`config.mk`:
```
export PLATFORM = asap7
export DESIGN_NAME = neuro_op_sequencer
export DESIGN_NICKNAME = d
export VERILOG_FILES = /design/src/rtl/neuro_op_sequencer_pkg.sv /design/src/rtl/neuro_seq_addr_gen.sv /design/src/rtl/neuro_op_sequencer.sv
export SDC_FILE = /design/constraint.sdc
export NUM_CORES = 1
export LEC_CHECK = 0
export BUFFER_PORTS_ARGS = -buffer_cell BUFx2_ASAP7_75t_R
export CORE_MARGIN = 0.5
export CORE_UTILIZATION = 60
export CORNER = TC
export CTS_BUF_LIST = BUFx4_ASAP7_75t_R
export CTS_CLUSTER_SIZE = 40
export DETAILED_ROUTE_END_ITERATION = 16
export PLACE_DENSITY_LB_ADDON = 0.15
export SLEW_MARGIN = 10
export SYNTH_ARGS = -nofsm -noshare
export SYNTH_HDL_FRONTEND = slang
export SYNTH_SLANG_ARGS = --single-unit
```
`constraint.sdc`:
```
# times in ps, capacitances in fF
create_clock -name clk -period 520 [get_ports clk]
set_input_delay 26 -clock clk [delete_from_list [all_inputs] [get_ports clk]]
set_output_delay 26 -clock clk [all_outputs]
set_load 2 [all_outputs]
```
`src/rtl/neuro_op_sequencer_pkg.sv`:
```
// Shared definitions for the op sequencer: state encoding, control-register
// addresses seen by the register file, and default bus widths.
package neuro_op_sequencer_pkg;

   localparam int DEF_ADDR_W = 16;
   localparam int DEF_DATA_W = 16;

   // Control-register window; host writes here are blocked while critical=1
   localparam logic [15:0] REG_ADDR_BEGIN   = 16'h8000;
   localparam logic [15:0] REG_ADDR_OFFSET  = 16'h8001;
   localparam logic [15:0] REG_ADDR_DEST    = 16'h8002;
   localparam logic [15:0] REG_ADDR_NUMOPS  = 16'h8003;
   localparam logic [15:0] REG_ADDR_REVERSE = 16'h8004;

   typedef enum logic [2:0] {
      ST_IDLE,
      ST_START,
      ST_READ,
      ST_WAIT,
      ST_WRITE,
      ST_DONE
   } seq_state_t;

endpackage

```
`src/rtl/neuro_seq_addr_gen.sv`:
```
// Combinational source/destination address for op index idx; all arithmetic
// wraps modulo 2^ADDR_W.
module neuro_seq_addr_gen
   import neuro_op_sequencer_pkg::*;
#(
   parameter int ADDR_W = DEF_ADDR_W
) (
   input  logic [ADDR_W-1:0] i_off_base,
   input  logic [ADDR_W-1:0] i_dest_base,
   input  logic [15:0]       i_idx,
   input  logic [15:0]       i_num_ops,
   input  logic              i_reverse,
   output logic [ADDR_W-1:0] o_src_addr,
   output logic [ADDR_W-1:0] o_dst_addr
);
   logic [ADDR_W-1:0] w_idx;
   logic [ADDR_W-1:0] w_num;
   logic [ADDR_W-1:0] w_rev_addr;
   logic [ADDR_W-1:0] w_fwd_addr;

   assign w_idx      = ADDR_W'(i_idx);
   assign w_num      = ADDR_W'(i_num_ops);
   assign w_fwd_addr = i_dest_base + w_idx;
   assign w_rev_addr = i_dest_base + w_num - ADDR_W'(1) - w_idx;

   assign o_src_addr = i_off_base + w_idx;
   assign o_dst_addr = i_reverse ? w_rev_addr : w_fwd_addr;

endmodule

```
`src/rtl/neuro_op_sequencer.sv`:
```
// Copies numOps cache words from a shadowed source base to a shadowed
// destination base (forward or reversed) over the shared cache port.
module neuro_op_sequencer
   import neuro_op_sequencer_pkg::*;
#(
   parameter int ADDR_W   = DEF_ADDR_W,
   parameter int DATA_W   = DEF_DATA_W,
   parameter int READ_LAT = 1
) (
   input  logic              clk,
   input  logic              rst_n,
   input  logic              fsmBeginOp,
   input  logic [ADDR_W-1:0] offsetReg,
   input  logic [ADDR_W-1:0] destReg,
   input  logic [15:0]       numOpsReg,
   input  logic              writeReverse,
   output logic              fsmReadyForNextOp,
   output logic              critical,
   output logic [ADDR_W-1:0] seqAddr,
   output logic              seqWE,
   output logic [DATA_W-1:0] seqDataOut,
   input  logic [DATA_W-1:0] seqDataIn,
   output logic [15:0]       opCount
);
   localparam logic [1:0] WAIT_LOAD = 2'(READ_LAT - 1);

   seq_state_t        r_state;
   seq_state_t        w_state_next;
   logic [ADDR_W-1:0] r_off;
   logic [ADDR_W-1:0] r_dest;
   logic [15:0]       r_num;
   logic              r_rev;
   logic [15:0]       r_idx;
   logic [15:0]       r_op_count;
   logic [1:0]        r_wait_cnt;
   logic [DATA_W-1:0] r_data;
   logic              r_ready;
   logic [ADDR_W-1:0] w_src_addr;
   logic [ADDR_W-1:0] w_dst_addr;
   logic              w_last_op;
   logic              w_wait_done;

   neuro_seq_addr_gen #(
      .ADDR_W (ADDR_W)
   ) u_addr_gen (
      .i_off_base  (r_off),
      .i_dest_base (r_dest),
      .i_idx       (r_idx),
      .i_num_ops   (r_num),
      .i_reverse   (r_rev),
      .o_src_addr  (w_src_addr),
      .o_dst_addr  (w_dst_addr)
   );

   assign w_last_op   = (r_idx == r_num - 16'd1);
   assign w_wait_done = (r_wait_cnt == 2'd0);

   always_comb begin
      w_state_next = r_state;
      seqAddr      = '0;
      seqWE        = 1'b0;
      critical     = 1'b0;
      case (r_state)
         ST_IDLE: begin
            if (fsmBeginOp) w_state_next = ST_START;
         end
         ST_START: begin
            critical     = 1'b1;
            w_state_next = (r_num == 16'd0) ? ST_DONE : ST_READ;
         end
         ST_READ: begin
            critical     = 1'b1;
            seqAddr      = w_src_addr;
            w_state_next = ST_WAIT;
         end
         ST_WAIT: begin
            critical = 1'b1;
            seqAddr  = w_src_addr;
            if (w_wait_done) w_state_next = ST_WRITE;
         end
         ST_WRITE: begin
            critical     = 1'b1;
            seqAddr      = w_dst_addr;
            seqWE        = 1'b1;
            w_state_next = w_last_op ? ST_DONE : ST_READ;
         end
         ST_DONE: begin
            w_state_next = ST_IDLE;
         end
         default: w_state_next = ST_IDLE;
      endcase
   end

   // Ready rises one cycle after IDLE is re-entered, and only if no new run
   // is being accepted on that cycle.
   always_ff @(posedge clk) begin
      if (!rst_n) begin
         r_state    <= ST_IDLE;
         r_ready    <= 1'b1;
         r_off      <= '0;
         r_dest     <= '0;
         r_num      <= '0;
         r_rev      <= 1'b0;
         r_idx      <= '0;
         r_op_count <= '0;
         r_wait_cnt <= '0;
         r_data     <= '0;
      end else begin
         r_state <= w_state_next;
         r_ready <= (r_state == ST_IDLE) && (w_state_next == ST_IDLE);
         case (r_state)
            ST_IDLE: begin
               if (fsmBeginOp) begin
                  r_off      <= offsetReg;
                  r_dest     <= destReg;
                  r_num      <= numOpsReg;
                  r_rev      <= writeReverse;
                  r_idx      <= '0;
                  r_op_count <= '0;
               end
            end
            ST_READ: begin
               r_wait_cnt <= WAIT_LOAD;
            end
            ST_WAIT: begin
               if (w_wait_done) r_data <= seqDataIn;
               else             r_wait_cnt <= r_wait_cnt - 2'd1;
            end
            ST_WRITE: begin
               r_op_count <= r_op_count + 16'd1;
               r_idx      <= r_idx + 16'd1;
            end
            default: ;
         endcase
      end
   end

   assign fsmReadyForNextOp = r_ready;
   assign seqDataOut        = r_data;
   assign opCount           = r_op_count;

endmodule
```
==> results of run 1 <==
==> worst paths after layout <==
path,start,end,cells after the start
setup / recovery,r_idx[1],seqAddr[11],13
setup reg to reg,r_idx[0],r_idx[14],9
hold reg to reg,opCount[10],opCount[10],2
hold / removal,seqDataIn[15],seqDataOut[15],3
==> through the flow <==
stage,cell area [um2],TNS [ps],hold slack (ps),total power (W),std cells
after floorplan,119,0,45.0,0.000787,958
after global placement,129,0,61.7,0.000850,1152
after detailed placement,129,0,61.9,0.000853,1152
after CTS,141,-81.1,0.158,0.00103,1287
after global routing,143,-212,0.107,0.00107,1312
final,143,-60.3,3.92,0.00104,1312
==> routing by layer <==
metal  GRT usage  vias to the layer above  share of wire
M5        0.0251                        0          0.019
M4        0.0286                       81           0.11
M1             -                     3796              -
M3         0.282                      657           0.50
M2         0.339                     5265           0.37
M7             0                        -              0
M6             0                        0              0
==> state kept, by name (all words and copies together) (netlist names) <==
register / count
fsmReadyForNextOp: 1
r_rev: 1
r_off: 16
r_num: 16
r_state: 3
r_idx: 16
r_dest: 16
opCount: 16
seqDataOut: 16
r_wait_cnt: 2
==> synthesized netlist by cell type (6+ instances only) <==
library cell / count / area [um2]
DFFHQNx1: 103 / 30.0
OA211x2: 96 / 11.2
INVx1: 85 / 3.72
NAND2x1: 81 / 7.09
AO21x1: 80 / 7.00
BUFx2: 64 / 4.67
XNOR2x2: 59 / 9.46
OR2x2: 38 / 3.32
XOR2x2: 36 / 5.77
AND2x2: 34 / 2.97
OA21x2: 31 / 3.16
OR3x1: 29 / 2.54
AND3x1: 28 / 2.45
MAJx2: 25 / 3.28
NOR2x1: 24 / 2.10
FAx1: 20 / 4.08
OAI21x1: 18 / 2.10
AOI21x1: 17 / 1.98
OR4x1: 14 / 1.43
AND4x1: 13 / 1.33
AO32x1: 12 / 1.40
OA22x2: 6 / 0.875
OAI22x1: 6 / 0.875
OR5x1: 6 / 0.700
==> power by group through the flow <==
stage	clock, W	combinational, W	sequential (W)
finish	0.000142	0.000588	0.000311
global route	0.000149	0.000612	0.000313
CTS	0.000142	0.000571	0.000312
detailed placement	0	0.000530	0.000323
global placement	0	0.000528	0.000323
floorplan	0	0.000468	0.000318
==> worst max-delay path: cells and delay by family (launching register included) <==
kind | cells | cell delay [ps]
AND/OR/NAND/NOR | 1 | 21
XOR/XNOR | 1 | 25
adder cells (fa/ha/maj) | 3 | 91
AO/OA/AOI/OAI | 5 | 158
flip-flops | 1 | 75
buffers and inverters | 3 | 66
==> cells in the final DEF (no fill, tap or decap), types with 3 or more instances in the layout <==
cell      synthesis  layout
BUFx2            64     218
DFFHQNx1        103     101
OA211x2          96      96
NAND2x1          81      81
INVx1            85      80
AO21x1           80      80
BUFx3             0      78
XNOR2x2          59      59
OR2x2            38      38
XOR2x2           36      36
AND2x2           34      34
OA21x2           31      31
OR3x1            29      29
AND3x1           28      28
MAJx2            25      25
NOR2x1           24      23
FAx1             20      20
OAI21x1          18      18
AOI21x1          17      17
OR4x1            14      14
AND4x1           13      13
AO32x1           12      12
BUFx4             0       9
OA22x2            6       6
OAI22x1           6       6
OR5x1             6       6
INVx2             0       5
NOR3x1            5       5
AOI211x1          4       4
AND5x1            4       4
AO211x2           3       3
BUFx6f            1       3
==> area by class of cell <==
type / instances / area (um2) / share of cell area
inverters: 85 / 3.79 / 0.0265
multi-input cells: 705 / 80.6 / 0.563
clock buffers: 9 / 0.919 / 0.00641
flip-flops and latches: 103 / 30.1 / 0.210
clock inverters: 7 / 1.63 / 0.0114
repair buffers: 299 / 23.2 / 0.162
well taps: 104 / 3.03 / 0.0212
==> repair_timing <==
action	4_1_cts	5_1_grt
hold endpoints to repair	49	16
pin swaps	30	14
gates resized for setup	13	3
setup buffers	28	9
setup endpoints to repair	9	9
hold buffers	91	16
==> cell families after synthesis <==
| logic type | after synthesis |
|---|---|
| buf+inv | 150 |
| compound gates | 284 |
| simple gates | 280 |
| xor+xnor | 96 |
| fa+ha+maj | 45 |
| flops | 103 |
==> metrics.txt, run 1 <==
Total Routed Length=2.62 mm; failing checks=setup timing; Slew headroom=0.277; Port Buffer Count=118; worst-path cell chain=INVx1 > FAx1 > INVx1 > FAx1 > MAJx2 > AO21x1 > AO32x1 > OA21x2 > XNOR2x2 > OR2x2 > OA211x2 > AO21x1 > BUFx3; Starting Density=0.604; Sw Pwr=0.000399 W; fin crit period=roughly 540 ps; VDD IR max=2.85 mV; CTS tree=built; GRT Resource Usage Total=0.139; core footprint=197 um2; compound-cell area share of the yosys netlist=0.268; Antenna diodes=0; HP Class=in -> reg; CP Data Required Time=494 ps; H-tree depth=3; crit end category=primary output; DR iter-0 viols=201; largest net degree at the start of global routing=96; Max Cap Viol=0; Post-Syn Area=119 um2; Clock Pin Slew Worst Setup and Hold Paths=39 ps; sequential share of the synthesized area=0.252; setup violators final=7; Crit path largest cell delay=75 ps; first-pass GRT wire length=4.14 mm; Comb power frac=0.565; fill count=approximately 1100; Layout Nets=1291; XOR/XNOR Fraction of Synth Area=0.129; post-synthesis adder-cell area fraction=0.0618; Die Width=~15 um; upper clock frequency limit=1.87 GHz; Final ANT Viol Nets=0; vias per std cell=7.47; FFs w/ async S/R, synth=0; main combinational cell family by area after synthesis=compound AO/OA/AOI/OAI gates; distinct cell type count after synthesis=40; vias in the first global route=between 8000 and 9000; DRC violation count after routing=0; Internal=0.000642 W; status=finished with violations; dpl ws=29.6 ps; clk sinks=103; Root Buffer=BUFx4; CP Launch Type=flip-flop; Worst Skew=between 8 and 9 ps; clk buf depth=2; critical path type=reg -> out; predominant post-synthesis flop cell=DFFHQNx1; Wirelength per Cell=around 2 um; via count=9799; Syn Area/Cell=approximately 0.12 um2; Syn. warnings=1; RSZ-0062 raised after global routing=yes; wl on M2=slightly below 1 mm; Yosys reg bits=103; worst-margin pin slew=231 ps; Mapped Cells=958; Placement Rows=52; grt ovf=0; Die Area=228 um2; DP HPWL=between 1.5 and 2 mm; switching power share of the total=0.383; Final Hold Vio Count=0; # IOs=119; post-synthesis simple-gate area fraction=0.218; Routed M3 length=1.31 mm; sequential power share=0.299; final worst slack=-15.7 ps; LEAKAGE=134 nW; WL M4=286 um; P per Cell Area=about 7300 nW/um2; Final Util=0.727; Area growth syn-to-layout=20.2%; RD Place Congestion=~0.57; drt first pass iters=4; share of total power in the clock network=0.136; Chip Height=15.1 um; TritonCTS Buffers=9; R2R Setup Slk=95 ps; share of cells above drive strength 1=0.546; Tcrit/Tclk final=1.03; Pins Over Slew Limit=0; Clk Latency, worst-skew pair=72 ps; Slowest-stage cell, CP=DFFHQNx2; CP Data Arrival Time=510 ps; Syn Nets=1046; crit-path max FO=4
Power figures use the tool's default switching activity.
==> run 2: changes to the inputs <==
--- a/config.mk
+++ b/config.mk
@@ -9,7 +9,7 @@
 export CORE_MARGIN = 0.5
 export CORE_UTILIZATION = 60
 export CORNER = TC
-export CTS_BUF_LIST = BUFx4_ASAP7_75t_R
+export CTS_BUF_LIST = BUFx16f_ASAP7_75t_R
 export CTS_CLUSTER_SIZE = 40
 export DETAILED_ROUTE_END_ITERATION = 16
 export PLACE_DENSITY_LB_ADDON = 0.15
==> metrics.txt, run 2 (synthesis gave the netlist of run 1 again) <==
Wirelength per Cell=2.10 um; final worst slack=4.45 ps; Placement Rows=52; Root Buffer=BUFx16f; Chip Height=15.1 um; switching power share of the total=0.363; CP Launch Type=flip-flop; Worst Skew=6.42 ps; Die Area=228 um2; Die Width=15.1 um; Sw Pwr=0.000405 W; Post-Layout Inst Area=around 140 um2; GRT Resource Usage Total=0.134; first-pass GRT wire length=3.97 mm; RD Place Congestion=0.575; DRC violation count after routing=0; status=finished clean; worst setup path startpoint=r_dest[1]; Tcrit/Tclk final=0.991; grt ovf=0; via count=roughly 9100; Final Util=0.690; Area growth syn-to-layout=14.2%; CP Data Required Time=494 ps; Total Routed Length=between 2 and 3 mm; worst-margin pin slew=222 ps; vias in the first global route=8346; hold_sp=offsetReg[1]; Antenna diodes=0; critical path type=reg -> out; HP Class=in -> reg; upper clock frequency limit=1.94 GHz; Clock Pin Slew Worst Setup and Hold Paths=~15 ps; setup violators final=0; CTS tree=built; VDD IR max=3.07 mV; clk buf depth=2; vias per std cell=7.68; fin crit period=516 ps; footprint of the multi-input gates=80.6 um2; # IOs=119; Final ANT Viol Nets=0; TritonCTS Buffers=9; DP HPWL=1.82 mm; share of cells above drive strength 1=0.496; Clk Latency, worst-skew pair=around 51 ps; crit-path max FO=3; share of total power in the clock network=0.217; sequential power share=0.283; P per Cell Area=just over 8000 nW/um2; Non-Filler Instances=1191; Internal=between 0.0007 and 0.0008 W; placed cell area=129 um2; Storage cell area=30.1 um2; Comb power frac=0.500; Final Hold Vio Count=0; CP Data Arrival Time=490 ps; Slew headroom=0.306; H-tree depth=3; commonest cells after routing, fill and taps aside=BUFx2, DFFHQNx1, OA211x2; Starting Density=0.604; largest net degree at the start of global routing=96; RSZ-0062 raised after global routing=yes; fill count=1078; clk sinks=103; commonest non-fill, non-tap cell in the layout=BUFx2; Placed Cells=1152; core footprint=197 um2; LEAKAGE=between 100 and 150 nW; Layout Nets=1170; Pins Over Slew Limit=0; crit end category=primary output; reg2reg start=r_idx[0]; Port Buffer Count=118; Max Cap Viol=0; dpl ws=around 30 ps; drt first pass iters=4; setup tns final=0 ps; DR iter-0 viols=177
[run 2: cell count changes in the layout (fill, tap and decap cells not counted)]
cell	previous run	this run
BUFx6f	3	2
DFFHQNx2	2	3
NOR2x2	1	0
NOR2x1	23	24
INVx1	80	79
BUFx16f	0	9
BUFx4	9	0
BUFx3	78	61
BUFx2	218	115
DFFHQNx1	101	100
INVx2	5	6
[run 2: what timing repair did]
action,CTS,global route
endpoints found under the setup margin,7,7
gates resized for setup,6,7
hold buffers,0,0
setup buffers,12,11
pin swaps,11,15
[run 2: power groups by stage]
stage / clock network [W] / logic, W / registers (W)
after global routing: 0.000250 / 0.000580 / 0.000318
final: 0.000242 / 0.000558 / 0.000316
after CTS: 0.000243 / 0.000540 / 0.000316
after global placement: 0 / 0.000528 / 0.000323
after detailed placement: 0 / 0.000530 / 0.000323
after floorplan: 0 / 0.000468 / 0.000318
[run 2: metal layers]
layer	routed length, um	track usage	vias to the layer above
M5	53	0.0280	0
M1	-	-	3554
M6	0	0	0
M7	0	0	-
M4	299	0.0326	81
M2	939	0.327	4899
M3	1210	0.265	615
[run 2: path summary, 6_finish.rpt]
path	depth (start not counted)	to	slack, ps
min reg2reg	2	opCount[10]	71
max	14	seqAddr[15]	4
min	2	r_off[1]	6
max reg2reg	9	r_idx[14]	102
[run 2: cell type report]
class / count / share of cell area
well taps: 104 / 0.0223
clock inverters: 7 / 0.0120
inverters: 85 / 0.0280
clock buffers: 9 / 0.0212
flip-flops and latches: 103 / 0.221
multi-input cells: 705 / 0.592
repair buffers: 178 / 0.103
[run 2: through the flow]
step / power, W / hold slack, ps
6_report: 0.00112 / 5.69
5_1_grt: 0.00115 / 2.54
4_1_cts: 0.00110 / 3.76
3_5_place_dp: 0.000853 / 61.9
3_3_place_gp: 0.000850 / 61.7
2_1_floorplan: 0.000787 / 45.0
[run 2: critical path, stage by stage, from the launching register on]
cell and delay (ps):
DFFHQNx1 52, INVx2 20, FAx1 52, BUFx3 28
NOR2x1 15, FAx1 32, INVx1 13, AO21x1 25
AO221x1 38, AND4x1 25, OR5x1 50, OA21x2 23
OA22x2 26, NAND2x1 12, BUFx2 22
==> run 3: changes to the inputs <==
--- a/config.mk
+++ b/config.mk
@@ -9,7 +9,6 @@
 export CORE_MARGIN = 0.5
 export CORE_UTILIZATION = 60
 export CORNER = TC
-export CTS_BUF_LIST = BUFx16f_ASAP7_75t_R
 export CTS_CLUSTER_SIZE = 40
 export DETAILED_ROUTE_END_ITERATION = 16
 export PLACE_DENSITY_LB_ADDON = 0.15
@@ -17,3 +16,4 @@
 export SYNTH_ARGS = -nofsm -noshare
 export SYNTH_HDL_FRONTEND = slang
 export SYNTH_SLANG_ARGS = --single-unit
+export TNS_END_PERCENT = 20
==> metrics.txt, run 3 (synthesis gave the netlist of run 1 again) <==
VDD IR max=2.93 mV; Pins Over Slew Limit=0; Internal=0.000636 W; clk buf depth=2; RD Place Congestion=~0.57; critical path type=reg -> out; largest net degree at the start of global routing=96; first-pass GRT wire length=4.13 mm; reg2reg start=r_idx[0]; P per Cell Area=a little over 7000 nW/um2; grt ovf=0; Chip Height=15.1 um; Max Cap Viol=0; GRT Resource Usage Total=0.139; sequential power share=0.302; crit-path max FO=4; r2r endpoint=r_idx[14]; Placed Cells=around 1200; Comb power frac=0.561; Routed M3 length=~1.3 mm; crit end category=primary output; R2R Setup Slk=95 ps; # IOs=roughly 120; switching power share of the total=0.384; WL M4=289 um; TritonCTS Buffers=9; Die Area=228 um2; Post-Layout Inst Area=142 um2; WHS=3.79 ps; share of total power in the clock network=0.137; worst-path cell chain=NOR2x1 > FAx1 > INVx1 > FAx1 > MAJx2 > AO21x1 > AO32x1 > OA21x2 > XNOR2x2 > OR2x2 > OA211x2 > AO21x1 > BUFx2; Sw Pwr=approximately 0.00040 W; Slew headroom=0.334; Port Buffer Count=118; drt first pass iters=4; clk sinks=just over 100; Placement Rows=52; commonest non-fill, non-tap cell in the layout=BUFx2; vias per std cell=7.45; Tcrit/Tclk final=1.03; worst-margin pin slew=213 ps; Clk Latency, worst-skew pair=72 ps; HP Class=in -> reg; CP Data Required Time=494 ps; hold path depth=3; dpl ws=roughly 30 ps; vias in the first global route=8816; status=finished with violations; upper clock frequency limit=about 1.9 GHz; RSZ-0062 raised after global routing=yes; core footprint=197 um2; CTS tree=built; Total Power=just over 0.001 W; DR iter-0 viols=around 220; Final Hold Vio Count=0; commonest cells after routing, fill and taps aside=BUFx2, DFFHQNx1, OA211x2; Area growth syn-to-layout=19.4%; wl on M2=971 um; DP HPWL=1.82 mm; Die Width=15.1 um; share of cells above drive strength 1=0.543; Hold Path Sink=seqDataOut[8]; CP Data Arrival Time=510 ps; placed cell area=129 um2; Worst Skew=7.98 ps; Root Buffer=BUFx4; Final ANT Viol Nets=0; hold_sp=seqDataIn[8]; Antenna diodes=0; Reg2Reg Depth=9; Slowest-stage cell, CP=DFFHQNx2; via count=9694; Non-Filler Instances=1301; final worst slack=-16.2 ps; Total Routed Length=around 2.6 mm; Starting Density=0.604; CP Launch Type=flip-flop; Layout Nets=1280; DRC violation count after routing=0; H-tree depth=3; failing checks=setup timing; Clock Pin Slew Worst Setup and Hold Paths=between 30 and 40 ps; footprint of the multi-input gates=a little over 80 um2; fin crit period=around 540 ps; Wirelength per Cell=2.00 um; Crit path largest cell delay=73 ps; Storage cell area=30.1 um2; fill count=1070; LEAKAGE=132 nW; setup violators final=7
[run 3: changes by cell type in the layout (fill, tap and decap cells not counted)]
cell      previous run  this run
INVx1               79        80
NOR2x2               0         1
BUFx2              115       218
INVx2                6         5
DFFHQNx2             3         4
BUFx4                0         9
BUFx16f              9         0
BUFx3               61        68
DFFHQNx1           100        99
NOR2x1              24        23
[run 3: final cells by class]
class	count	area share
Clock buffer	9	0.00646
Clock inverter	7	0.0115
Inverter	85	0.0267
Multi-Input combinational cell	705	0.567
Sequential cell	103	0.212
Tap cell	104	0.0213
Timing Repair Buffer	288	0.156
[run 3: what timing repair did]
item / in CTS / in global routing
endpoints found under the hold margin: 49 / 13
gates resized for setup: 9 / 6
pin swaps: 21 / 18
setup buffers: 20 / 9
hold buffers: 91 / 13
endpoints found under the setup margin: 9 / 9
gates cloned: 0 / 0
[run 3: layer usage]
metal | vias up | GRT usage | share of wire
M7 | - | 0 | 0
M6 | 0 | 0 | 0
M5 | 2 | 0.0282 | 0.020
M4 | 73 | 0.0246 | 0.11
M3 | 678 | 0.280 | 0.50
M2 | 5167 | 0.339 | 0.37
M1 | 3774 | - | -
[run 3: critical path, delay by kind of cell, from the launching register on]
kind / cells / cell delay, ps
flip-flops: 1 / 73
AND/OR/NAND/NOR: 2 / 44
buffers and inverters: 2 / 42
AO/OA/AOI/OAI: 5 / 147
XOR/XNOR: 1 / 34
adder cells (fa/ha/maj): 3 / 98
[run 3: worst max-delay path by stage]
stage | start | to | cells after the start | slack (ps)
after floorplan | r_idx[4] | seqAddr[14] | 12 | 22
after global placement | r_num[3] | seqAddr[14] | 10 | 35
after detailed placement | r_num[3] | seqAddr[14] | 10 | 30
after CTS | r_dest[0] | seqAddr[13] | 13 | -21
after global routing | r_num[1] | seqAddr[15] | 14 | -34
final | r_idx[0] | seqAddr[11] | 13 | -16
[run 3: metrics by stage]
stage | util | TNS [ps]
after CTS | 0.712 | -107
after global routing | 0.722 | -224
after detailed placement | 0.656 | 0
after floorplan | - | 0
after global placement | 0.656 | 0
final | 0.722 | -73.7
[run 3: power by group through the flow]
stage | Sequential [W] | Combinational [W] | Clock, W
floorplan | 0.000318 | 0.000468 | 0
global placement | 0.000323 | 0.000528 | 0
detailed placement | 0.000323 | 0.000530 | 0
CTS | 0.000312 | 0.000562 | 0.000142
global route | 0.000314 | 0.000603 | 0.000148
finish | 0.000311 | 0.000579 | 0.000142
